### src/rtl/hazard_scoreboard_pkg.sv
// Shared constants, entry layout and the saturating Tnew decrement for the
// hazard scoreboard. Register and Tnew/Tuse widths are fixed here for all files.
package hazard_scoreboard_pkg;

  localparam int NREG_W  = 5;
  localparam int T_W     = 2;
  localparam int ENTRY_W = NREG_W + T_W;

  localparam logic [1:0] FWD_RF = 2'd0;
  localparam logic [1:0] FWD_E  = 2'd1;
  localparam logic [1:0] FWD_M  = 2'd2;
  localparam logic [1:0] FWD_W  = 2'd3;

  localparam logic [T_W-1:0] TUSE_NONE = 2'd3;

  // addr == 0 marks an empty slot ($0 is never a real destination).
  typedef struct packed {
    logic [NREG_W-1:0] addr;
    logic [T_W-1:0]    tnew;
  } entry_t;

  function automatic logic [T_W-1:0] sat_dec(input logic [T_W-1:0] x);
    return (x == '0) ? '0 : x - 1'b1;
  endfunction

endpackage

### src/rtl/hazard_src_check.sv
// Hazard check for one D-stage source operand against the E/M/W entries:
// produces that source's stall term and its forwarding select.
module hazard_src_check
  import hazard_scoreboard_pkg::*;
(
  input  logic [NREG_W-1:0]  src_addr,
  input  logic [T_W-1:0]     tuse,
  input  logic [ENTRY_W-1:0] entry_e,
  input  logic [ENTRY_W-1:0] entry_m,
  input  logic [ENTRY_W-1:0] entry_w,
  output logic               stall,
  output logic [1:0]         sel
);

  entry_t e, m, w;
  logic   match_e, match_m, match_w;

  assign e = entry_e;
  assign m = entry_m;
  assign w = entry_w;

  assign match_e = (src_addr != '0) && (e.addr == src_addr);
  assign match_m = (src_addr != '0) && (m.addr == src_addr);
  assign match_w = (src_addr != '0) && (w.addr == src_addr);

  assign stall = (match_e && (e.tnew > tuse)) || (match_m && (m.tnew > tuse));

  // The youngest match decides: a producer still in flight blocks older copies.
  always_comb begin
    // NOTE: default first so every path assigns sel and no latch is inferred.
    sel = FWD_RF;
    if (match_e)      sel = (e.tnew == '0) ? FWD_E : FWD_RF;
    else if (match_m) sel = (m.tnew == '0) ? FWD_M : FWD_RF;
    else if (match_w) sel = (w.tnew == '0) ? FWD_W : FWD_RF;
  end

endmodule

### src/rtl/hazard_scoreboard.sv
// Five-stage pipeline hazard controller: E/M/W destination/Tnew tracking,
// stall and D-stage forwarding selects. HAZARD_PERF_CNT_EN builds stall_cnt.
module hazard_scoreboard
  import hazard_scoreboard_pkg::*;
(
  input  logic              clk,
  input  logic              reset,
  input  logic [NREG_W-1:0] d_a1,
  input  logic [NREG_W-1:0] d_a2,
  input  logic [T_W-1:0]    d_tuse_rs,
  input  logic [T_W-1:0]    d_tuse_rt,
  input  logic [NREG_W-1:0] d_waddr,
  input  logic [T_W-1:0]    d_tnew,
  input  logic              flush,
  output logic              stall,
  output logic [1:0]        fwd_rs_sel,
  output logic [1:0]        fwd_rt_sel,
  output logic [31:0]       stall_cnt
);

  entry_t e_q, m_q, w_q;
  logic   stall_rs, stall_rt;

  // NOTE: state registers use non-blocking assignments so every entry
  // samples the pre-edge values of its neighbours.
  always_ff @(posedge clk or posedge reset) begin
    if (reset) begin
      e_q <= '0;
      m_q <= '0;
      w_q <= '0;
    end else if (flush) begin
      e_q <= '0;
      m_q <= '0;
      w_q <= '0;
    end else begin
      w_q <= '{addr: m_q.addr, tnew: sat_dec(m_q.tnew)};
      m_q <= '{addr: e_q.addr, tnew: sat_dec(e_q.tnew)};
      e_q <= stall ? entry_t'('0) : '{addr: d_waddr, tnew: sat_dec(d_tnew)};
    end
  end

  hazard_src_check u_rs_check (
    .src_addr (d_a1),
    .tuse     (d_tuse_rs),
    .entry_e  (e_q),
    .entry_m  (m_q),
    .entry_w  (w_q),
    .stall    (stall_rs),
    .sel      (fwd_rs_sel)
  );

  hazard_src_check u_rt_check (
    .src_addr (d_a2),
    .tuse     (d_tuse_rt),
    .entry_e  (e_q),
    .entry_m  (m_q),
    .entry_w  (w_q),
    .stall    (stall_rt),
    .sel      (fwd_rt_sel)
  );

  assign stall = stall_rs | stall_rt;

`ifdef HAZARD_PERF_CNT_EN
  logic [31:0] stall_cnt_q;

  // Flush cycles are not real stalls: the stalled instruction is killed.
  always_ff @(posedge clk or posedge reset) begin
    if (reset)                stall_cnt_q <= '0;
    else if (stall && !flush) stall_cnt_q <= stall_cnt_q + 32'd1;
  end

  assign stall_cnt = stall_cnt_q;
`else
  assign stall_cnt = '0;
`endif

endmodule

### config.mk
export PLATFORM = asap7
export DESIGN_NAME = hazard_scoreboard
export DESIGN_NICKNAME = d
export VERILOG_FILES = /design/src/rtl/hazard_scoreboard_pkg.sv /design/src/rtl/hazard_src_check.sv /design/src/rtl/hazard_scoreboard.sv
export SDC_FILE = /design/constraint.sdc
export NUM_CORES = 1
export LEC_CHECK = 0
export BUFFER_PORTS_ARGS = -buffer_cell BUFx2_ASAP7_75t_R
export CAP_MARGIN = 20
export CORE_MARGIN = 1
export CORE_UTILIZATION = 40
export CORNER = TC
export DETAILED_ROUTE_END_ITERATION = 6
export PLACE_DENSITY = 0.65
export SLEW_MARGIN = 10
export SYNTH_ARGS = -nofsm -noshare
export SYNTH_HDL_FRONTEND = slang
export SYNTH_SLANG_ARGS = --single-unit
### constraint.sdc
# times in ps, capacitances in fF
create_clock -name clk -period 555 [get_ports clk]
set_input_delay 111 -clock clk [delete_from_list [all_inputs] [get_ports clk]]
set_output_delay 111 -clock clk [all_outputs]
set_load 1 [all_outputs]
### asap7_excerpts/config.mk
# Excerpt of asap7/config.mk
# The design's config.mk overrides what is set with ?=.
export DONT_USE_CELLS          = *x1p*_ASAP7* *xp*_ASAP7*
export DONT_USE_CELLS          += SDF* ICG*
export IO_PLACER_H             ?= M4
export IO_PLACER_V             ?= M5
export MIN_ROUTING_LAYER       ?= M2
export MIN_CLK_ROUTING_LAYER   ?= M4
export MAX_ROUTING_LAYER       ?= M7
### asap7_excerpts/tech.lef
# Excerpt of asap7/lef/asap7_tech_1x_201209.lef
LAYER M1
  TYPE ROUTING ;
  DIRECTION VERTICAL ;
  PITCH 0.036 ;
  WIDTH 0.018 ;
END M1
LAYER M2
  TYPE ROUTING ;
  DIRECTION HORIZONTAL ;
  WIDTH 0.018 ;
  PITCH 0.045 0.036 ;
END M2
LAYER M3
  TYPE ROUTING ;
  DIRECTION VERTICAL ;
  PITCH 0.036 ;
  WIDTH 0.018 ;
END M3
LAYER M4
  TYPE ROUTING ;
  DIRECTION HORIZONTAL ;
  PITCH 0.048 ;
  WIDTH 0.024 ;
END M4
LAYER M5
  TYPE ROUTING ;
  DIRECTION VERTICAL ;
  PITCH 0.048 ;
  WIDTH 0.024 ;
END M5
LAYER M6
  TYPE ROUTING ;
  DIRECTION HORIZONTAL ;
  PITCH 0.064 ;
  WIDTH 0.032 ;
END M6
LAYER M7
  TYPE ROUTING ;
  DIRECTION VERTICAL ;
  PITCH 0.064 ;
  WIDTH 0.032 ;
  TYPE ROUTING ;
  DIRECTION VERTICAL ;
END M7
# Excerpt of asap7/lef/asap7sc7p5t_28_R_1x_220121a.lef
SITE asap7sc7p5t
  CLASS CORE ;
  SIZE 0.054 BY 0.270 ;
END asap7sc7p5t
### asap7_excerpts/setRC.tcl
# Excerpt of asap7/setRC.tcl
# kohm/um and fF/um, for estimates until the routed wires are extracted.
set_layer_rc -layer M2 -resistance 4.62311E-02 -capacitance 1.84542E-01
set_layer_rc -layer M3 -resistance 3.63251E-02 -capacitance 1.53955E-01
set_layer_rc -layer M4 -resistance 2.03083E-02 -capacitance 1.89434E-01
set_layer_rc -layer M5 -resistance 1.93005E-02 -capacitance 1.71593E-01
set_layer_rc -layer M6 -resistance 1.18619E-02 -capacitance 1.76146E-01
set_layer_rc -layer M7 -resistance 1.25311E-02 -capacitance 1.47030E-01
set_wire_rc -signal -resistance 3.23151E-02 -capacitance 1.73323E-01
set_wire_rc -clock -resistance 5.13971E-02 -capacitance 1.44549E-01
### asap7_excerpts/cells.lib
/* Excerpt of the cell library that the flow read, with its values unchanged. It holds, for a
   selection of cell families, the type with the most total area after synthesis of run 1. It also
   covers part of the worst setup path after synthesis of run 1. Delay tables are given for some
   arcs of that path, cut to the rows and columns near its slews and loads. Of an arc's conditions,
   only those that set its delay on the path are kept. All files have the units and conditions of
   the first. Everything else is left out. */
/* asap7/lib/NLDM/asap7sc7p5t_AO_RVT_TT_nldm_211120.lib.gz */
library (asap7sc7p5t_AO_RVT_TT_nldm_211120) {
  delay_model : table_lookup;
  capacitive_load_unit (1,ff);
  leakage_power_unit : "1pW";
  time_unit : "1ps";
  voltage_unit : "1V";
  nom_temperature : 25;
  nom_voltage : 0.7;
  operating_conditions (PVT_0P7V_25C) {
    process : 1;
    temperature : 25;
    voltage : 0.7;
  }
  lu_table_template (delay_template_7x7_x1) {
    variable_1 : input_net_transition;
    variable_2 : total_output_net_capacitance;
  }
  cell (AOI22x1_ASAP7_75t_R) {
    area : 0.1458;
    pin (Y) {
      direction : output;
      function : "(!A1 * !B1) + (!A1 * !B2) + (!A2 * !B1) + (!A2 * !B2)";
      max_capacitance : 46.08;
      timing () {
        related_pin : "A2";
        timing_sense : negative_unate;
        timing_type : combinational;
        when : "(A1 * !B1 * B2)";
        cell_rise (delay_template_7x7_x1) {
          index_1 ("5, 10, 20, 40");
          index_2 ("2.88, 5.76");
          values ( \
            "20.0418, 31.2917", \
            "21.5058, 32.812", \
            "24.661, 35.9569", \
            "31.2411, 42.7246" \
          );
        }
      }
    }
    pin (A1) {
      direction : input;
      capacitance : 1.07125;
      rise_capacitance : 1.07125;
      fall_capacitance : 1.05369;
    }
    pin (A2) {
      direction : input;
      capacitance : 1.20547;
      rise_capacitance : 1.20541;
      fall_capacitance : 1.20547;
    }
    pin (B1) {
      direction : input;
      capacitance : 0.977455;
      rise_capacitance : 0.977455;
      fall_capacitance : 0.976512;
    }
    pin (B2) {
      direction : input;
      capacitance : 1.12135;
      rise_capacitance : 1.10734;
      fall_capacitance : 1.12135;
    }
  }
}
/* asap7/lib/NLDM/asap7sc7p5t_INVBUF_RVT_TT_nldm_220122.lib.gz */
library (asap7sc7p5t_INVBUF_RVT_TT_nldm_211120) {
  cell (BUFx2_ASAP7_75t_R) {
    area : 0.0729;
    leakage_power () {
      value : 136.426;
    }
    pin (Y) {
      direction : output;
      function : "A";
      max_capacitance : 92.16;
    }
    pin (A) {
      direction : input;
      capacitance : 0.534279;
      rise_capacitance : 0.534279;
      fall_capacitance : 0.53423;
    }
  }
}
/* asap7/lib/NLDM/asap7sc7p5t_OA_RVT_TT_nldm_211120.lib.gz */
library (asap7sc7p5t_OA_RVT_TT_nldm_211120) {
  lu_table_template (delay_template_7x7_x1) {
    variable_1 : input_net_transition;
    variable_2 : total_output_net_capacitance;
  }
  cell (OA211x2_ASAP7_75t_R) {
    area : 0.11664;
    pin (Y) {
      direction : output;
      function : "(A1 * B * C) + (A2 * B * C)";
      max_capacitance : 92.16;
      timing () {
        related_pin : "B";
        timing_sense : positive_unate;
        timing_type : combinational;
        when : "(A1 * A2 * C)";
        cell_fall (delay_template_7x7_x1) {
          index_1 ("20, 40, 80");
          index_2 ("1.44, 2.88");
          values ( \
            "40.1358, 44.159", \
            "47.7278, 51.6978", \
            "61.6576, 65.7377" \
          );
        }
      }
    }
    pin (A1) {
      direction : input;
      capacitance : 0.488092;
      rise_capacitance : 0.483123;
      fall_capacitance : 0.488092;
    }
    pin (A2) {
      direction : input;
      capacitance : 0.516908;
      rise_capacitance : 0.516651;
      fall_capacitance : 0.516908;
    }
    pin (B) {
      direction : input;
      capacitance : 0.393812;
      rise_capacitance : 0.393812;
      fall_capacitance : 0.387549;
    }
    pin (C) {
      direction : input;
      capacitance : 0.404454;
      rise_capacitance : 0.404454;
      fall_capacitance : 0.395856;
    }
  }
}
/* asap7/lib/NLDM/asap7sc7p5t_SEQ_RVT_TT_nldm_220123.lib */
library (asap7sc7p5t_SEQ_RVT_TT_nldm_220123) {
  cell (DFFASRHQNx1_ASAP7_75t_R) {
    area : 0.37908;
    leakage_power () {
      value : 288.555;
    }
    pin (QN) {
      direction : output;
      function : "IQN";
      max_capacitance : 46.08;
    }
    pin (CLK) {
      direction : input;
      capacitance : 0.462899;
      rise_capacitance : 0.462899;
      fall_capacitance : 0.461096;
    }
    pin (D) {
      direction : input;
      capacitance : 0.561679;
      rise_capacitance : 0.561679;
      fall_capacitance : 0.558755;
    }
    pin (RESETN) {
      direction : input;
      capacitance : 0.73979;
      rise_capacitance : 0.73979;
      fall_capacitance : 0.737324;
    }
    pin (SETN) {
      direction : input;
      capacitance : 1.07945;
      rise_capacitance : 1.07724;
      fall_capacitance : 1.07945;
    }
    ff (IQN,IQNN) {
      clear : "!SETN";
      clocked_on : "CLK";
      next_state : "!D";
      preset : "!RESETN";
    }
  }
}
/* asap7/lib/NLDM/asap7sc7p5t_SIMPLE_RVT_TT_nldm_211120.lib.gz */
library (asap7sc7p5t_SIMPLE_RVT_TT_nldm_211120) {
  lu_table_template (delay_template_7x7_x1) {
    variable_1 : input_net_transition;
    variable_2 : total_output_net_capacitance;
  }
  cell (NAND3x1_ASAP7_75t_R) {
    area : 0.16038;
    leakage_power () {
      value : 116.986;
    }
    pin (Y) {
      direction : output;
      function : "(!A) + (!B) + (!C)";
      max_capacitance : 46.08;
      timing () {
        related_pin : "A";
        timing_sense : negative_unate;
        timing_type : combinational;
        cell_fall (delay_template_7x7_x1) {
          index_1 ("20, 40, 80");
          index_2 ("0.72, 1.44");
          values ( \
            "10.548, 13.2876", \
            "13.0771, 16.8545", \
            "15.7842, 20.8201" \
          );
        }
      }
    }
    pin (A) {
      direction : input;
      capacitance : 1.29358;
      rise_capacitance : 1.29249;
      fall_capacitance : 1.29358;
    }
    pin (B) {
      direction : input;
      capacitance : 1.26033;
      rise_capacitance : 1.26033;
      fall_capacitance : 1.20717;
    }
    pin (C) {
      direction : input;
      capacitance : 1.208;
      rise_capacitance : 1.208;
      fall_capacitance : 1.14982;
    }
  }
  cell (NOR2x1_ASAP7_75t_R) {
    area : 0.08748;
    leakage_power () {
      value : 82.0628;
    }
    pin (Y) {
      direction : output;
      function : "(!A * !B)";
      max_capacitance : 46.08;
    }
    pin (A) {
      direction : input;
      capacitance : 1.00136;
      rise_capacitance : 0.963743;
      fall_capacitance : 1.00136;
    }
    pin (B) {
      direction : input;
      capacitance : 1.01718;
      rise_capacitance : 1.01718;
      fall_capacitance : 1.01471;
    }
  }
  cell (OR5x1_ASAP7_75t_R) {
    area : 0.11664;
    pin (Y) {
      direction : output;
      function : "(A) + (B) + (C) + (D) + (E)";
      max_capacitance : 46.08;
      timing () {
        related_pin : "E";
        timing_sense : positive_unate;
        timing_type : combinational;
        cell_fall (delay_template_7x7_x1) {
          index_1 ("5, 10, 20");
          index_2 ("1.44, 2.88, 5.76");
          values ( \
            "49.9858, 57.2298, 69.0952", \
            "51.051, 58.3369, 70.1981", \
            "52.9409, 60.2208, 72.0801" \
          );
        }
      }
    }
    pin (A) {
      direction : input;
      capacitance : 0.516661;
      rise_capacitance : 0.516661;
      fall_capacitance : 0.515297;
    }
    pin (B) {
      direction : input;
      capacitance : 0.469667;
      rise_capacitance : 0.458156;
      fall_capacitance : 0.469667;
    }
    pin (C) {
      direction : input;
      capacitance : 0.468006;
      rise_capacitance : 0.456165;
      fall_capacitance : 0.468006;
    }
    pin (D) {
      direction : input;
      capacitance : 0.468636;
      rise_capacitance : 0.457041;
      fall_capacitance : 0.468636;
    }
    pin (E) {
      direction : input;
      capacitance : 0.505944;
      rise_capacitance : 0.493509;
      fall_capacitance : 0.505944;
    }
  }
  cell (XOR2x2_ASAP7_75t_R) {
    area : 0.16038;
    leakage_power () {
      value : 239.295;
    }
    pin (Y) {
      direction : output;
      function : "(A * !B) + (!A * B)";
      max_capacitance : 92.16;
    }
    pin (A) {
      direction : input;
      capacitance : 0.920837;
      rise_capacitance : 0.839147;
      fall_capacitance : 0.920837;
    }
    pin (B) {
      direction : input;
      capacitance : 0.972031;
      rise_capacitance : 0.972031;
      fall_capacitance : 0.964337;
    }
  }
}
---- Yosys cells after proc, flatten, opt, wreduce, memory -nomap -nowiden ----
Index checks and enable logic that the tools add are counted.
word-level totals
  flip-flop bits (word level) ............. 21
  output and inout bits ................... 37
  logic and storage cells ................. 54
  input bits .............................. 24
cells by class
  bitwise gates (word level) .............. 1
  equal/unequal tests ..................... 6
  $add $sub $neg .......................... 3
  multiplexer cells ....................... 16
  reduce and logical (&&, ||, !) cells .... 18
  $lt $le $gt $ge ......................... 4
operators with widths
  kind                   number
  $eq A5 B5 Y1           6
  $mux W7                4
  $mux W2                11
  $logic_and A1 B1 Y1    10
  $reduce_bool A5 Y1     2
  $gt A2 B2 Y1           4
  $logic_not A2 Y1       4
  $sub A2 B1 Y2 const B  3
  $logic_or A1 B1 Y1     2
  $mux W1                1
  $or A1 B1 Y1           1

---- Logic depth before layout (Yosys ltp) ----
Gate-level depths: netlist of run 1.
  depth after elaboration ................. 7
  depth in mapped cells ................... 4
  mapped depth without buffers ............ 4

---- Modules after synthesis ----
Synthesis of run 1 repeated with hierarchy kept, for this count alone.
second synthesis, totals
  cells, all modules ...................... 184
  area total of the unflattened synthesis .. 23.284 um^2
by module, submodules not included
  module             instances  area each (um^2)  cells each
  hazard_scoreboard  1          13.895            106
  hazard_src_check   2          4.695             39

---- Worst setup path before layout of run 1 ----
OpenSTA, ideal clock, no wires.
  path kind ............................... input to output
  start point ............................. input d_a1[4]
  end point ............................... output stall
  data arrival time ....................... 256.5 ps
  path slack .............................. 187.5 ps
  stages .................................. 4
  buffers on the path ..................... 0
  required time ........................... 444.0 ps
  cell sequence ........................... OR5x1 OA211x2 AOI22x1 NAND3x1
between the ends
  longest elaborated chain between the ends .. 5
ends and longest elaborated chain
  what                                    RTL line                                        text
  from (decl)                             hazard_scoreboard.sv:8                          input logic [NREG_W-1:0] d_a1,
  $eq A5 B5 Y1 (tied with other cells)    hazard_src_check.sv:22                          assign match_e = (src_addr != '0) && (e.addr == src_addr);
  $logic_and A1 B1 Y1 (on tied branches)  hazard_src_check.sv:22, hazard_src_check.sv:23
  $logic_and A1 B1 Y1                     hazard_src_check.sv:26                          assign stall = (match_e && (e.tnew > tuse)) || (match_m && (m.tnew > tuse));
  $logic_or A1 B1 Y1 (*)                  hazard_src_check.sv:26
  $or A1 B1 Y1 (*)                        hazard_scoreboard.sv:62                         assign stall = stall_rs | stall_rt;
  to (decl)                               hazard_scoreboard.sv:15                         output logic stall,
Mark *: on every way between the ends. The rest lies on a longest branch, timed or not.

---- Final worst setup path of run 1 ----
Ends and elaborated chain as after synthesis.

---- Use of the excerpt's cells after synthesis of run 1 ----
cells by type
  cell type         number  area (um^2)
  DFFASRHQNx1       21      7.961
  XOR2x2            22      3.528
  BUFx2             33      2.406
  NOR2x1            12      1.050
  NAND3x1           5       0.802
  OA211x2           2       0.233
  OR5x1             2       0.233
  AOI22x1           1       0.146
  other types (17)  57      6.138
  all cells         155     22.497

---- Worst setup path after synthesis of run 1, arc by arc ----
OpenSTA, ideal clock, no wires.
start of the path
  path kind ............................... input to output
  arrival at the input port ............... 111.0 ps
arcs
  cell type  timing arc  edge in and out  input transition (ps)  fanout  load (fF)  arc delay (ps)
  OR5x1      E -> Y      fall -> fall     0.0                    4       2.81       55.8
  OA211x2    B -> Y      fall -> fall     31.0                   1       1.21       43.7
  AOI22x1    A2 -> Y     fall -> rise     14.8                   8       4.81       30.6
  NAND3x1    A -> Y      rise -> fall     51.4                   1       1.00       15.5
at the end point
  data arrival time ....................... 256.5 ps
  required time ........................... 444.0 ps
  path slack .............................. 187.5 ps

==> flow_summary.html, run 1 <==
<table>
<tr><th>Metric</th><th>Value</th></tr>
<tr><th colspan="2">Timing</th></tr>
<tr><td>Time the worst path needs with I/O delays and setup</td><td>427.0 ps</td></tr>
<tr><td>Number of hold violations in the final report</td><td>0</td></tr>
<tr><td>Worst setup skew after layout</td><td>3.617 ps</td></tr>
<tr><td>Setup_tns</td><td>0 ps</td></tr>
<tr><td>Final worst slack</td><td>128.0 ps</td></tr>
<tr><td>Highest Clock Rate</td><td>2342 MHz</td></tr>
<tr><td>Max-slew headroom</td><td>0.4548</td></tr>
<tr><td>Period utilisation layout</td><td>0.7693</td></tr>
<tr><td>Measured slew at the worst slew-check pin</td><td>174.5 ps</td></tr>
<tr><td>Max Transition Viols Final</td><td>0</td></tr>
<tr><td>Unrepaired setup endpoints after global routing</td><td>false</td></tr>
<tr><td>Final setup violation count</td><td>0</td></tr>
<tr><th colspan="2">Pwr</th></tr>
<tr><td>Switch Pwr</td><td>27.63 uW</td></tr>
<tr><td>Relative contribution of the clock network to total power</td><td>0.325</td></tr>
<tr><td>Combinational Power Share</td><td>0.298</td></tr>
<tr><td>Power per Cell Area</td><td>3131 mW/mm^2</td></tr>
<tr><td>Maximum VDD drop</td><td>1.164 mV</td></tr>
<tr><td>Switch share</td><td>0.3348</td></tr>
<tr><td>Register share of total power</td><td>0.377</td></tr>
<tr><td>Leakage power</td><td>0.01512 uW</td></tr>
<tr><td>Cell internal power dissipation</td><td>54.90 uW</td></tr>
<tr><th colspan="2">Setup path</th></tr>
<tr><td>Max incr delay on CP</td><td>62 ps</td></tr>
<tr><td>Library cell appearing most often on the critical path</td><td>BUFx2</td></tr>
<tr><td>Slowest cell on crit path</td><td>OR5x1</td></tr>
<tr><td>Endpoint required time on the critical path</td><td>444 ps</td></tr>
<tr><td>Worst R2R Start</td><td>e_q[3]</td></tr>
<tr><td>Worst path cell trace</td><td>BUFx2, OR5x1, OA211x2, AOI22x1, NAND3x1, BUFx2</td></tr>
<tr><td>R2R setup slack</td><td>300 ps</td></tr>
<tr><td>Type of the worst setup path</td><td>input pin to output port</td></tr>
<tr><td>Buffering stage count on the worst path with inverters included</td><td>2</td></tr>
<tr><td>Kind of cell adding the most delay to the critical path</td><td>compound AO/OA/AOI/OAI gates</td></tr>
<tr><td>Number of cells on the critical path</td><td>6</td></tr>
<tr><td>Element type at the critical path end</td><td>output port</td></tr>
<tr><td>Count of cells along the worst register-to-register path</td><td>4</td></tr>
<tr><td>WP data arrival</td><td>316 ps</td></tr>
<tr><td>Capturing point of the worst reg2reg path</td><td>e_q[2]</td></tr>
<tr><td>Critical Path Fanout Max</td><td>8</td></tr>
<tr><td>Worst setup SP type</td><td>input pin</td></tr>
<tr><th colspan="2">Detailed routing</th></tr>
<tr><td>Vias per Instance</td><td>5.510</td></tr>
<tr><td>Violation count after the first detailed-route iteration</td><td>31</td></tr>
<tr><td>Residual DRC count</td><td>0</td></tr>
<tr><td>Total wire length after detailed routing</td><td>401 um</td></tr>
<tr><td>Detailed-router iteration count before antenna repair</td><td>2</td></tr>
<tr><td>Routed Antenna Nets</td><td>0</td></tr>
<tr><td>Average wire per cell in the routed design</td><td>1.548 um</td></tr>
<tr><td>Number of vias after detailed routing</td><td>1427</td></tr>
<tr><th colspan="2">Logic synthesis</th></tr>
<tr><td>Total standard cell area after synthesis</td><td>22.50 sq um</td></tr>
<tr><td>Synthesized flop and latch total</td><td>21</td></tr>
<tr><td>Cells after synthesis</td><td>155</td></tr>
<tr><td>Count of cell types in the netlist</td><td>25</td></tr>
<tr><td>Number of warning messages in the yosys log</td><td>1</td></tr>
<tr><td>Area share of the largest cell type after synthesis</td><td>0.3539</td></tr>
<tr><td>Proportion of synthesized chip area in sequential cells</td><td>0.3539</td></tr>
<tr><td>Main area contributors after synthesis</td><td>DFFASRHQNx1 35%, XOR2x2 16%, BUFx2 11%</td></tr>
<tr><td>Post-synth top area cell</td><td>DFFASRHQNx1</td></tr>
<tr><td>Syn Area/Cell</td><td>0.1451 sq um</td></tr>
<tr><th colspan="2">Finish</th></tr>
<tr><td>Share of post-route cells with drive strength above 1</td><td>0.3463</td></tr>
<tr><td>Post-layout utilization of the core</td><td>0.4852</td></tr>
<tr><td>Most frequent cells in the layout</td><td>32 x TIELOx1, 31 x BUFx2, 22 x XOR2x2</td></tr>
<tr><td>Number of diodes</td><td>0</td></tr>
<tr><td>Cell Count, Final, Fillers Out</td><td>259</td></tr>
<tr><td>Layout fillers</td><td>321</td></tr>
<tr><td>Commonest non-fill, non-tap cell in the layout</td><td>TIELOx1</td></tr>
<tr><td>Layout-stage area growth over the synthesis result</td><td>17.17%</td></tr>
<tr><td>Total non-filler cell area in the finished layout</td><td>26.36 sq um</td></tr>
<tr><td>Post-layout net count</td><td>230</td></tr>
<tr><th colspan="2">Placement</th></tr>
<tr><td>Placed Area</td><td>25.94 sq um</td></tr>
<tr><td>DPL Wire Length</td><td>342.5 um</td></tr>
<tr><td>Final GP Congestion</td><td>0.5476</td></tr>
<tr><td>Number of port buffers</td><td>28</td></tr>
<tr><td>Dpl cells</td><td>255</td></tr>
<tr><td>Setup WS pre-CTS</td><td>130.3 ps</td></tr>
<tr><th colspan="2">GRT</th></tr>
<tr><td>Wire length of the first global-routing pass</td><td>636 um</td></tr>
<tr><td>Total overflow reported by the global router</td><td>0</td></tr>
<tr><td>Via count of the first global-routing pass</td><td>1416</td></tr>
<tr><td>Aggregate global-route resource usage</td><td>0.05639</td></tr>
<tr><td>Largest net degree at the start of global routing</td><td>22</td></tr>
<tr><th colspan="2">CTS</th></tr>
<tr><td>Number of buffers inserted to repair setup after CTS</td><td>0</td></tr>
<tr><td>CTS tree</td><td>built</td></tr>
<tr><td>Clock sink total</td><td>21</td></tr>
<tr><td>Post_cts resized</td><td>0</td></tr>
<tr><td>Number of buffers added by the clock tree synthesis step</td><td>3</td></tr>
<tr><td>Insertion delay of the later-clocked pin in the worst-skew pair</td><td>47 ps</td></tr>
<tr><td>Buffer type at the clock tree root</td><td>BUFx2</td></tr>
<tr><td>Longest Clk Path Bufs</td><td>2</td></tr>
<tr><td>CTS Hold Bufs</td><td>0</td></tr>
<tr><td>Clock slew seen by the registers of the worst setup and hold paths</td><td>36 ps</td></tr>
<tr><td>Maximum level of the CTS H-tree</td><td>1</td></tr>
<tr><th colspan="2">Floorplan</th></tr>
<tr><td>Total I/O pin count</td><td>61</td></tr>
<tr><td>Effective utilization at floorplan</td><td>0.4141</td></tr>
<tr><td>Num rows</td><td>27</td></tr>
<tr><td>Floorplan die width</td><td>9.499 um</td></tr>
<tr><td>Std-Cell Core Area</td><td>54.33 sq um</td></tr>
<tr><td>Floorplan die height</td><td>9.499 um</td></tr>
<tr><td>DIE AREA</td><td>90.23 sq um</td></tr>
<tr><th colspan="2">Hold path</th></tr>
<tr><td>Worst hold path depth</td><td>1</td></tr>
<tr><td>Worst min-delay path class</td><td>flip-flop to flip-flop</td></tr>
<tr><td>WHS Endpoint</td><td>w_q[5]</td></tr>
<tr><td>Hold path start</td><td>m_q[5]</td></tr>
<tr><th colspan="2">Job</th></tr>
<tr><td>Max-cap violation count</td><td>0</td></tr>
<tr><th colspan="2">Run status</th></tr>
<tr><td>Result of the run</td><td>finished, final reports clean</td></tr>
</table>
state kept, by name (all words and copies together), names as in the netlist:
signal  cells
m_q         7
w_q         7
e_q         7
Yosys cell counts:
master and number:
OR4x1 2, NAND3x1 5, INVx1 9, TIEHIx1 1, OAI22x1 2, MAJx2 2
AND4x1 6, NOR3x1 2, AO21x1 2, NAND2x1 2, AND3x1 8, AND5x2 2
XNOR2x2 8, AND5x1 5, OA211x2 2, OR3x1 2, TIELOx1 1, AND2x2 1
NOR2x1 12, BUFx2 33, DFFASRHQNx1 21, OA21x2 2, AOI22x1 1, OR5x1 2
XOR2x2 22
worst max path at each step:
stage               endpoint    start  slack [ps]
floorplan              stall  d_a1[4]         188
detailed placement     stall  d_a1[4]         130
global placement       stall  d_a2[1]         132
global route           stall  d_a1[4]         122
CTS                    stall  d_a2[1]         130
finish                 stall  d_a1[4]         128
power groups by stage:
stage / logic (uW) / registers [uW] / clock network [uW]
5_1_grt: 25.8 / 31.3 / 28.4
4_1_cts: 24.4 / 31.2 / 27.1
2_1_floorplan: 22.1 / 31.8 / 0
6_report: 24.6 / 31.2 / 26.8
3_3_place_gp: 24.4 / 32.2 / 0
3_5_place_dp: 24.4 / 32.2 / 0
metal layers:
| metal | wire (um) | global-route usage | vias up |
|---|---|---|---|
| M1 | - | - | 543 |
| M2 | 160 | 0.1288 | 760 |
| M3 | 160 | 0.09365 | 99 |
| M4 | 51 | 0.02664 | 25 |
| M5 | 28 | 0.03071 | 0 |
| M6 | 0 | 0 | 0 |
| M7 | 0 | 0 | - |
worst register-to-register path, delay by kind of cell, from the launching register on:
family | cells | stage delay (ps)
simple gates | 3 | 122
xor+xnor | 1 | 37
flops | 1 | 80
cells by family after synthesis:
family / after synthesis / synth area share
and+or+nand+nor: 49 / 0.2456
other: 2 / 0.003889
xor gates and xnor gates: 30 / 0.2139
buffers and inverters: 42 / 0.1244
DFF: 21 / 0.3539
adders and majority gates: 2 / 0.01167
AOI/OAI and AO/OA: 9 / 0.04666
layout make-up:
class | instances | area, sq um | area share
timing repair buffer | 28 | 2.041 | 0.07743
tie | 53 | 2.318 | 0.08794
clock buffer | 4 | 0.4228 | 0.01604
tap | 54 | 1.575 | 0.05973
multi-input combinational | 90 | 11.65 | 0.4419
inverter | 9 | 0.3937 | 0.01493
sequential | 21 | 7.961 | 0.3020
stage by stage:
stage / hold slack [ps] / power [uW]
after detailed placement: 68.71 / 56.58
after floorplan: 64.28 / 53.92
final: 66.50 / 82.54
after global routing: 68.61 / 85.49
after global placement: 68.23 / 56.57
after CTS: 67.16 / 82.76
No activity file was read; power rests on OpenSTA's default activity.
==> run 2, diff against run 1 <==
--- a/config.mk
+++ b/config.mk
@@ -5,13 +5,14 @@
 export SDC_FILE = /design/constraint.sdc
 export NUM_CORES = 1
 export LEC_CHECK = 0
+export ABC_AREA = 1
 export BUFFER_PORTS_ARGS = -buffer_cell BUFx2_ASAP7_75t_R
 export CAP_MARGIN = 20
 export CORE_MARGIN = 1
 export CORE_UTILIZATION = 40
 export CORNER = TC
 export DETAILED_ROUTE_END_ITERATION = 6
-export PLACE_DENSITY = 0.65
+export PLACE_DENSITY = 0.66
 export SLEW_MARGIN = 10
 export SYNTH_ARGS = -nofsm -noshare
 export SYNTH_HDL_FRONTEND = slang
==> constraint.sdc (replaced) <==
# times in ps, capacitances in fF
create_clock -name clk -period 380 [get_ports clk]
set_input_delay 76 -clock clk [delete_from_list [all_inputs] [get_ports clk]]
set_output_delay 76 -clock clk [all_outputs]
set_load 1 [all_outputs]
==> flow_summary.html, run 2 <==
<table>
<tr><th>Metric</th><th>Value</th></tr>
<tr><th colspan="2">Detailed routing</th></tr>
<tr><td>Sum of M4 wire segment lengths after detailed routing</td><td>44 um (was 51 um)</td></tr>
<tr><td>Routed length on M3</td><td>176 um (was 160 um)</td></tr>
<tr><td>Number of vias after detailed routing</td><td>1547 (was 1427)</td></tr>
<tr><td>Average wire per cell in the routed design</td><td>1.330 um (was 1.548 um)</td></tr>
<tr><td>Violation count after the first detailed-route iteration</td><td>21 (was 31)</td></tr>
<tr><td>Residual DRC count</td><td>0 (unchanged)</td></tr>
<tr><td>Detailed-router iteration count before antenna repair</td><td>2 (unchanged)</td></tr>
<tr><td>Total wire length after detailed routing</td><td>407 um (was 401 um)</td></tr>
<tr><td>Vias per Instance</td><td>5.056 (was 5.510)</td></tr>
<tr><td>Sum of routed wire segments on M2</td><td>151 um (was 160 um)</td></tr>
<tr><td>Routed Antenna Nets</td><td>0 (unchanged)</td></tr>
<tr><th colspan="2">Finish</th></tr>
<tr><td>Commonest non-fill, non-tap cell in the layout</td><td>TIELOx1 (unchanged)</td></tr>
<tr><td>Layout-stage area growth over the synthesis result</td><td>18.58% (was 17.17%)</td></tr>
<tr><td>Share of post-route cells with drive strength above 1</td><td>0.3790 (was 0.3463)</td></tr>
<tr><td>Storage element area</td><td>7.961 sq um (unchanged)</td></tr>
<tr><td>Biggest registers after layout</td><td>e_q (7), m_q (7), w_q (7) (unchanged)</td></tr>
<tr><td>Most frequent cells in the layout</td><td>32 x TIELOx1, 31 x BUFx2, 21 x XOR2x2, 21 x DFFASRHQNx1, 21 x TIEHIx1 (was 32 x TIELOx1, 31 x BUFx2, 22 x XOR2x2)</td></tr>
<tr><td>Number of diodes</td><td>0 (unchanged)</td></tr>
<tr><td>Post-layout net count</td><td>273 (was 230)</td></tr>
<tr><td>Combined area of the multi-input logic cells</td><td>15.15 sq um (was 11.65 sq um)</td></tr>
<tr><td>Layout fillers</td><td>368 (was 321)</td></tr>
<tr><th colspan="2">GRT</th></tr>
<tr><td>Busiest layer in global routing</td><td>M2 (unchanged)</td></tr>
<tr><td>Via count of the first global-routing pass</td><td>1506 (was 1416)</td></tr>
<tr><td>Aggregate global-route resource usage</td><td>0.04961 (was 0.05639)</td></tr>
<tr><td>Wire length of the first global-routing pass</td><td>632 um (was 636 um)</td></tr>
<tr><td>GR Util M4</td><td>0.02190 (was 0.02664)</td></tr>
<tr><td>M3 GRT Util</td><td>0.08943 (was 0.09365)</td></tr>
<tr><td>Total overflow reported by the global router</td><td>0 (unchanged)</td></tr>
<tr><td>Largest net degree at the start of global routing</td><td>22 (unchanged)</td></tr>
<tr><td>M2 usage</td><td>0.1036 (was 0.1288)</td></tr>
<tr><th colspan="2">Setup path</th></tr>
<tr><td>Type of the worst setup path</td><td>flip-flop to output port (was input pin to output port)</td></tr>
<tr><td>Worst path cell trace</td><td>BUFx3, XOR2x2, NAND2x2, NOR2x2, NAND3x2, NAND2x2, OR2x2, BUFx2 (was BUFx2, OR5x1, OA211x2, AOI22x1, NAND3x1, BUFx2)</td></tr>
<tr><td>Max incr delay on CP</td><td>78 ps (was 62 ps)</td></tr>
<tr><td>Worst setup SP type</td><td>flip-flop (was input pin)</td></tr>
<tr><td>Buffering stage count on the worst path with inverters included</td><td>2 (unchanged)</td></tr>
<tr><td>WP data arrival</td><td>289 ps (was 316 ps)</td></tr>
<tr><td>Element type at the critical path end</td><td>output port (unchanged)</td></tr>
<tr><td>Slowest cell on crit path</td><td>DFFASRHQNx1 (was OR5x1)</td></tr>
<tr><td>Endpoint required time on the critical path</td><td>304 ps (was 444 ps)</td></tr>
<tr><td>Kind of cell adding the most delay to the critical path</td><td>simple AND/OR/NAND/NOR gates (was compound AO/OA/AOI/OAI gates)</td></tr>
<tr><td>Critical Path Fanout Max</td><td>3 (was 8)</td></tr>
<tr><td>Library cell appearing most often on the critical path</td><td>NAND2x2 (was BUFx2)</td></tr>
<tr><th colspan="2">Placement</th></tr>
<tr><td>Setup WS pre-CTS</td><td>37.99 ps (was 130.3 ps)</td></tr>
<tr><td>Final GP Congestion</td><td>0.5540 (was 0.5476)</td></tr>
<tr><td>Number of port buffers</td><td>28 (unchanged)</td></tr>
<tr><td>DPL Wire Length</td><td>368.2 um (was 342.5 um)</td></tr>
<tr><th colspan="2">Floorplan</th></tr>
<tr><td>Std-Cell Core Area</td><td>63.00 sq um (was 54.33 sq um)</td></tr>
<tr><td>Floorplan die height</td><td>10.08 um (was 9.499 um)</td></tr>
<tr><td>Total I/O pin count</td><td>61 (unchanged)</td></tr>
<tr><td>Num rows</td><td>29 (was 27)</td></tr>
<tr><td>Floorplan die width</td><td>10.08 um (was 9.499 um)</td></tr>
<tr><td>DIE AREA</td><td>101.6 sq um (was 90.23 sq um)</td></tr>
<tr><td>Effective utilization at floorplan</td><td>0.4147 (was 0.4141)</td></tr>
<tr><th colspan="2">Logic synthesis</th></tr>
<tr><td>Cells after synthesis</td><td>188 (was 155)</td></tr>
<tr><td>Synthesized flop and latch total</td><td>21 (unchanged)</td></tr>
<tr><td>Leading post-synthesis cells by instance count</td><td>33 x BUFx2, 21 x DFFASRHQNx1, 21 x XOR2x2 (was 33 x BUFx2, 22 x XOR2x2, 21 x DFFASRHQNx1)</td></tr>
<tr><td>Most common cell in the synthesized netlist</td><td>BUFx2 (unchanged)</td></tr>
<tr><td>Syn Area/Cell</td><td>0.1390 sq um (was 0.1451 sq um)</td></tr>
<tr><td>Proportion of synthesized chip area in sequential cells</td><td>0.3047 (was 0.3539)</td></tr>
<tr><td>Main area contributors after synthesis</td><td>DFFASRHQNx1 30%, XOR2x2 13%, BUFx2 9.2% (was DFFASRHQNx1 35%, XOR2x2 16%, BUFx2 11%)</td></tr>
<tr><td>Primary FF master, synth</td><td>DFFASRHQNx1 (unchanged)</td></tr>
<tr><td>Post-synth top area cell</td><td>DFFASRHQNx1 (unchanged)</td></tr>
<tr><td>Count of cell types in the netlist</td><td>24 (was 25)</td></tr>
<tr><td>Area share of the largest cell type after synthesis</td><td>0.3047 (was 0.3539)</td></tr>
<tr><td>Ys async rst share</td><td>1.000 (unchanged)</td></tr>
<tr><td>Number of warning messages in the yosys log</td><td>1 (unchanged)</td></tr>
<tr><td>Total standard cell area after synthesis</td><td>26.13 sq um (was 22.50 sq um)</td></tr>
<tr><th colspan="2">Timing</th></tr>
<tr><td>Final setup violation count</td><td>0 (unchanged)</td></tr>
<tr><td>Period utilisation layout</td><td>0.9616</td></tr>
<tr><td>Measured slew at the worst slew-check pin</td><td>170.7 ps (was 174.5 ps)</td></tr>
<tr><td>Final worst slack</td><td>14.58 ps (was 128.0 ps)</td></tr>
<tr><td>Max-slew headroom</td><td>0.4666 (was 0.4548)</td></tr>
<tr><td>Max Transition Viols Final</td><td>0 (unchanged)</td></tr>
<tr><td>Number of hold violations in the final report</td><td>0 (unchanged)</td></tr>
<tr><td>Setup_tns</td><td>0 ps (unchanged)</td></tr>
<tr><td>Worst setup skew after layout</td><td>4.244 ps (was 3.617 ps)</td></tr>
<tr><td>Highest Clock Rate</td><td>2737 MHz</td></tr>
<tr><td>Unrepaired setup endpoints after global routing</td><td>false (unchanged)</td></tr>
<tr><td>Time the worst path needs with I/O delays and setup</td><td>365.4 ps</td></tr>
<tr><th colspan="2">Hold path</th></tr>
<tr><td>Worst min-delay path class</td><td>input pin to flip-flop (was flip-flop to flip-flop)</td></tr>
<tr><th colspan="2">CTS</th></tr>
<tr><td>Number of buffers added by the clock tree synthesis step</td><td>3 (unchanged)</td></tr>
<tr><td>CTS tree</td><td>built (unchanged)</td></tr>
<tr><td>Clock slew seen by the registers of the worst setup and hold paths</td><td>35 ps (was 36 ps)</td></tr>
<tr><td>Buffer type at the clock tree root</td><td>BUFx2 (unchanged)</td></tr>
<tr><td>CTS Hold Bufs</td><td>0 (unchanged)</td></tr>
<tr><td>Maximum level of the CTS H-tree</td><td>1 (unchanged)</td></tr>
<tr><td>Insertion delay of the later-clocked pin in the worst-skew pair</td><td>46 ps (was 47 ps)</td></tr>
<tr><td>Clock sink total</td><td>21 (unchanged)</td></tr>
<tr><td>Longest Clk Path Bufs</td><td>2 (unchanged)</td></tr>
<tr><th colspan="2">Pwr</th></tr>
<tr><td>Overall Power</td><td>130.1 uW (was 82.54 uW)</td></tr>
<tr><td>Maximum VDD drop</td><td>1.154 mV (was 1.164 mV)</td></tr>
<tr><td>Power per Cell Area</td><td>4198 mW/mm^2 (was 3131 mW/mm^2)</td></tr>
<tr><td>Leakage power</td><td>0.01980 uW (was 0.01512 uW)</td></tr>
<tr><th colspan="2">Job</th></tr>
<tr><td>Max-cap violation count</td><td>0 (unchanged)</td></tr>
<tr><th colspan="2">Run status</th></tr>
<tr><td>Result of the run</td><td>finished, final reports clean (unchanged)</td></tr>
</table>
run 2: changes by cell type in the layout (fill, tap and decap cells not counted), moves of 6 or more:
| cell | delta |
|---|---|
| AOI21x1 | +8 |
| NOR2x1 | +7 |
| NAND2x2 | +6 |
| NAND2x1 | +12 |
| BUFx3 | +10 |
| NOR3x1 | +7 |
run 2: final timing paths:
| check | depth (start not counted) | slack (ps) | to | start |
|---|---|---|---|---|
| setup / recovery | 8 | 15 | stall | m_q[6] |
| hold / removal | 3 | 52 | e_q[4] | d_waddr[2] |
| setup reg to reg | 8 | 118 | e_q[5] | m_q[6] |
| hold reg to reg | 1 | 65 | w_q[2] | m_q[2] |
| max in group asynchronous | 2 | 283 | w_q[5] | reset |
| min in group asynchronous | 2 | 65 | m_q[2] | reset |
run 2: cell families (layout without fill, tap and decap cells):
kind of cell / after synthesis / after routing / share of synthesized area
other: 2 / 53 / 0.003348
buffers and inverters: 45 / 54 / 0.1122
AOI/OAI and AO/OA: 11 / 11 / 0.04967
DFF: 21 / 21 / 0.3047
xor gates and xnor gates: 27 / 27 / 0.1657
and+or+nand+nor: 78 / 78 / 0.3443
adders and majority gates: 4 / 4 / 0.02009
run 2: metrics by stage:
step,cells,hold slack [ps],area (sq um),utilization
floorplan,239,62.87,28.36,-
global placement,293,68.60,29.77,0.4726
detailed placement,293,70.13,29.77,0.4726
CTS,297,51.59,30.20,0.4793
global route,306,48.36,30.98,0.4918
finish,306,52.29,30.98,0.4918
run 2: repair_timing:
action	in CTS	in global routing
gates resized for setup	0	0
setup endpoints to repair	0	1
setup buffers	0	9
run 2: final cells by class:
class,instances,share of cell area
multi-input cells,120,0.4889
well taps,58,0.05459
inverters,12,0.01694
repair buffers,38,0.09412
clock buffers,4,0.01365
tie cells,53,0.07482
flip-flops and latches,21,0.2569
run 2: metal layers:
metal / up-vias / share of wire
M5: 0 / 0.086
M1: 625 / -
M3: 82 / 0.43
M6: 0 / 0
M2: 807 / 0.37
M7: - / 0
M4: 33 / 0.11
run 2: worst reg2reg max path, delay by kind of cell (launching register included):
family,cells,stage delay (ps)
buffers and inverters,2,59
flip-flops,1,78
XOR/XNOR,1,28
AND/OR/NAND/NOR,5,80
run 2: power breakdown:
| part | internal [uW] | total, uW | switching, uW |
|---|---|---|---|
| registers | 42.5 | 45.2 | 2.68 |
| logic | 21.2 | 46.7 | 25.5 |
| clock network | 19.2 | 38.2 | 19.0 |
| total | 82.9 | 130 | 47.2 |
==> run 3, diff against run 2 <==
--- a/config.mk
+++ b/config.mk
@@ -11,6 +11,7 @@
 export CORE_MARGIN = 1
 export CORE_UTILIZATION = 40
 export CORNER = TC
+export CTS_BUF_LIST = BUFx2_ASAP7_75t_R BUFx4_ASAP7_75t_R BUFx8_ASAP7_75t_R
 export DETAILED_ROUTE_END_ITERATION = 6
 export PLACE_DENSITY = 0.66
 export SLEW_MARGIN = 10
==> flow_summary.html, run 3 (synthesis gave the netlist of run 2 again) <==
<table>
<tr><th>Metric</th><th>Value</th></tr>
<tr><th colspan="2">Timing</th></tr>
<tr><td>Final setup violation count</td><td>0 (unchanged)</td></tr>
<tr><td>Final worst slack</td><td>14.58 ps (unchanged)</td></tr>
<tr><td>Highest Clock Rate</td><td>2737 MHz (unchanged)</td></tr>
<tr><td>Worst setup skew after layout</td><td>4.327 ps (was 4.244 ps)</td></tr>
<tr><td>Measured slew at the worst slew-check pin</td><td>170.6 ps (was 170.7 ps)</td></tr>
<tr><td>Worst hold slack after final layout</td><td>52.29 ps (unchanged)</td></tr>
<tr><td>Number of hold violations in the final report</td><td>0 (unchanged)</td></tr>
<tr><td>Max-slew headroom</td><td>0.4667 (was 0.4666)</td></tr>
<tr><td>Setup_tns</td><td>0 ps (unchanged)</td></tr>
<tr><td>Unrepaired setup endpoints after global routing</td><td>false (unchanged)</td></tr>
<tr><td>Max Transition Viols Final</td><td>0 (unchanged)</td></tr>
<tr><td>Time the worst path needs with I/O delays and setup</td><td>365.4 ps (unchanged)</td></tr>
<tr><td>Period utilisation layout</td><td>0.9616 (unchanged)</td></tr>
<tr><th colspan="2">Setup path</th></tr>
<tr><td>Type of the worst setup path</td><td>flip-flop to output port (unchanged)</td></tr>
<tr><td>Buffering stage count on the worst path with inverters included</td><td>2 (unchanged)</td></tr>
<tr><td>Setup crit end</td><td>stall (unchanged)</td></tr>
<tr><td>Endpoint required time on the critical path</td><td>304 ps (about the same)</td></tr>
<tr><td>Element type at the critical path end</td><td>output port (unchanged)</td></tr>
<tr><td>Kind of cell adding the most delay to the critical path</td><td>simple AND/OR/NAND/NOR gates (unchanged)</td></tr>
<tr><td>Count of cells along the worst register-to-register path</td><td>8 (unchanged)</td></tr>
<tr><td>R2R setup slack</td><td>118 ps (about the same)</td></tr>
<tr><td>Critical Path Fanout Max</td><td>3 (unchanged)</td></tr>
<tr><td>Slowest cell on crit path</td><td>DFFASRHQNx1 (unchanged)</td></tr>
<tr><td>Worst path cell trace</td><td>BUFx3, XOR2x2, NAND2x2, NOR2x2, NAND3x2, NAND2x2, OR2x2, BUFx2 (unchanged)</td></tr>
<tr><td>Worst R2R Start</td><td>m_q[6] (unchanged)</td></tr>
<tr><td>Number of cells on the critical path</td><td>8 (unchanged)</td></tr>
<tr><td>Max incr delay on CP</td><td>78 ps (about the same)</td></tr>
<tr><td>Worst setup SP type</td><td>flip-flop (unchanged)</td></tr>
<tr><td>Worst setup path startpoint</td><td>m_q[6] (unchanged)</td></tr>
<tr><td>Library cell appearing most often on the critical path</td><td>NAND2x2 (unchanged)</td></tr>
<tr><td>WP data arrival</td><td>289 ps (about the same)</td></tr>
<tr><td>Capturing point of the worst reg2reg path</td><td>e_q[5] (unchanged)</td></tr>
<tr><th colspan="2">GRT</th></tr>
<tr><td>Largest net degree at the start of global routing</td><td>22 (unchanged)</td></tr>
<tr><td>Aggregate global-route resource usage</td><td>0.04961 (unchanged)</td></tr>
<tr><td>Via count of the first global-routing pass</td><td>1506 (unchanged)</td></tr>
<tr><td>Total overflow reported by the global router</td><td>0 (unchanged)</td></tr>
<tr><td>Wire length of the first global-routing pass</td><td>632 um (unchanged)</td></tr>
<tr><th colspan="2">CTS</th></tr>
<tr><td>Number of buffers added by the clock tree synthesis step</td><td>3 (unchanged)</td></tr>
<tr><td>Buffer type at the clock tree root</td><td>BUFx2 (unchanged)</td></tr>
<tr><td>CTS tree</td><td>built (unchanged)</td></tr>
<tr><td>Clock slew seen by the registers of the worst setup and hold paths</td><td>35 ps (about the same)</td></tr>
<tr><td>CTS Hold Bufs</td><td>0 (unchanged)</td></tr>
<tr><td>Number of buffers inserted to repair setup after CTS</td><td>0 (unchanged)</td></tr>
<tr><td>Clock sink total</td><td>21 (unchanged)</td></tr>
<tr><td>Insertion delay of the later-clocked pin in the worst-skew pair</td><td>46 ps (about the same)</td></tr>
<tr><td>Longest Clk Path Bufs</td><td>2 (unchanged)</td></tr>
<tr><td>Maximum level of the CTS H-tree</td><td>1 (unchanged)</td></tr>
<tr><td>Post_cts resized</td><td>0 (unchanged)</td></tr>
<tr><th colspan="2">Floorplan</th></tr>
<tr><td>Floorplan die height</td><td>10.08 um (unchanged)</td></tr>
<tr><td>Effective utilization at floorplan</td><td>0.4147 (unchanged)</td></tr>
<tr><td>Total I/O pin count</td><td>61 (unchanged)</td></tr>
<tr><td>Num rows</td><td>29 (unchanged)</td></tr>
<tr><td>DIE AREA</td><td>101.6 sq um (unchanged)</td></tr>
<tr><td>Floorplan die width</td><td>10.08 um (unchanged)</td></tr>
<tr><td>Std-Cell Core Area</td><td>63.00 sq um (unchanged)</td></tr>
<tr><th colspan="2">Pwr</th></tr>
<tr><td>Combinational Power Share</td><td>0.390 (was 0.359)</td></tr>
<tr><td>Cell internal power dissipation</td><td>72.61 uW (was 82.90 uW)</td></tr>
<tr><td>Leakage power</td><td>0.01954 uW (was 0.01980 uW)</td></tr>
<tr><td>Maximum VDD drop</td><td>1.052 mV (was 1.154 mV)</td></tr>
<tr><td>Relative contribution of the clock network to total power</td><td>0.233 (was 0.294)</td></tr>
<tr><td>Register share of total power</td><td>0.377 (was 0.347)</td></tr>
<tr><td>Power per Cell Area</td><td>3884 mW/mm^2 (was 4198 mW/mm^2)</td></tr>
<tr><td>Switch share</td><td>0.3936 (was 0.3626)</td></tr>
<tr><td>Overall Power</td><td>119.8 uW (was 130.1 uW)</td></tr>
<tr><td>Switch Pwr</td><td>47.14 uW (was 47.16 uW)</td></tr>
<tr><th colspan="2">Finish</th></tr>
<tr><td>Commonest non-fill, non-tap cell in the layout</td><td>TIELOx1 (unchanged)</td></tr>
<tr><td>Most frequent cells in the layout</td><td>32 x TIELOx1, 31 x BUFx2, 21 x XOR2x2, 21 x DFFASRHQNx1, 21 x TIEHIx1 (unchanged)</td></tr>
<tr><td>Layout-stage area growth over the synthesis result</td><td>18.03% (was 18.58%)</td></tr>
<tr><td>Biggest registers after layout</td><td>e_q (7), m_q (7), w_q (7) (unchanged)</td></tr>
<tr><td>Post-layout net count</td><td>273 (unchanged)</td></tr>
<tr><td>Post-layout utilization of the core</td><td>0.4895 (was 0.4918)</td></tr>
<tr><td>Storage element area</td><td>7.961 sq um (unchanged)</td></tr>
<tr><td>Combined area of the multi-input logic cells</td><td>15.15 sq um (unchanged)</td></tr>
<tr><td>Number of diodes</td><td>0 (unchanged)</td></tr>
<tr><td>Share of post-route cells with drive strength above 1</td><td>0.3790 (unchanged)</td></tr>
<tr><td>Layout fillers</td><td>369 (was 368)</td></tr>
<tr><th colspan="2">Detailed routing</th></tr>
<tr><td>Total wire length after detailed routing</td><td>407 um (unchanged)</td></tr>
<tr><td>Detailed-router iteration count before antenna repair</td><td>2 (unchanged)</td></tr>
<tr><td>Residual DRC count</td><td>0 (unchanged)</td></tr>
<tr><td>Routed Antenna Nets</td><td>0 (unchanged)</td></tr>
<tr><td>Vias per Instance</td><td>5.056 (unchanged)</td></tr>
<tr><td>Number of vias after detailed routing</td><td>1547 (unchanged)</td></tr>
<tr><td>Average wire per cell in the routed design</td><td>1.330 um (unchanged)</td></tr>
<tr><td>Violation count after the first detailed-route iteration</td><td>21 (unchanged)</td></tr>
<tr><th colspan="2">Hold path</th></tr>
<tr><td>Worst hold path depth</td><td>3 (unchanged)</td></tr>
<tr><td>Worst min-delay path class</td><td>input pin to flip-flop (unchanged)</td></tr>
<tr><th colspan="2">Placement</th></tr>
<tr><td>DPL Wire Length</td><td>368.2 um (unchanged)</td></tr>
<tr><td>Final GP Congestion</td><td>0.5540 (unchanged)</td></tr>
<tr><td>Setup WS pre-CTS</td><td>37.99 ps (unchanged)</td></tr>
<tr><td>Number of port buffers</td><td>28 (unchanged)</td></tr>
<tr><th colspan="2">Run status</th></tr>
<tr><td>Result of the run</td><td>finished, final reports clean (unchanged)</td></tr>
<tr><th colspan="2">Job</th></tr>
<tr><td>Max-cap violation count</td><td>0 (unchanged)</td></tr>
</table>
[run 3: per-stage QoR]
step / std cells / instance area (sq um)
6_report: 306 / 30.84
5_1_grt: 306 / 30.84
3_5_place_dp: 293 / 29.77
4_1_cts: 297 / 30.05
2_1_floorplan: 239 / 28.36
3_3_place_gp: 293 / 29.77
[run 3: area by class of cell]
cell class                 count  area share
tie                           53     0.07518
tap                           58     0.05485
sequential                    21      0.2582
clock inverter                 1    0.001891
timing repair buffer          38     0.09456
clock buffer                   3    0.007092
inverter                      12     0.01702
multi-input combinational    120      0.4913
[run 3: power by group through the flow]
| stage | combinational [uW] | sequential [uW] | clock, uW |
|---|---|---|---|
| floorplan | 40.6 | 46.4 | 0 |
| global placement | 44.7 | 46.9 | 0 |
| detailed placement | 44.9 | 46.9 | 0 |
| CTS | 45.0 | 45.5 | 28.4 |
| global route | 49.0 | 45.4 | 30.4 |
| finish | 46.7 | 45.2 | 27.9 |
[run 3: worst min-delay path by stage]
stage,slack [ps],to,start
after floorplan,63,w_q[3],m_q[3]
after global placement,69,w_q[3],m_q[3]
after detailed placement,70,m_q[3],e_q[3]
after CTS,52,e_q[4],d_waddr[2]
after global routing,48,e_q[4],d_waddr[2]
final,52,e_q[4],d_waddr[2]
[run 3: worst reg2reg max path, stage delays in order, from the launching register on]
cell and delay (ps):
DFFASRHQNx1 78, BUFx3 28, XOR2x2 28, NAND2x2 15
NOR2x2 18, NAND3x2 19, NAND2x2 13, BUFx3 31
NOR3x1 14
[run 3: metal layers]
layer  track usage  vias up  routed length [um]
M1               -      625                   -
M2          0.1036      807                 151
M3         0.08943       82                 176
M4         0.02190       33                  44
M5         0.03128        0                  35
M6               0        0                   0
M7               0        -                   0
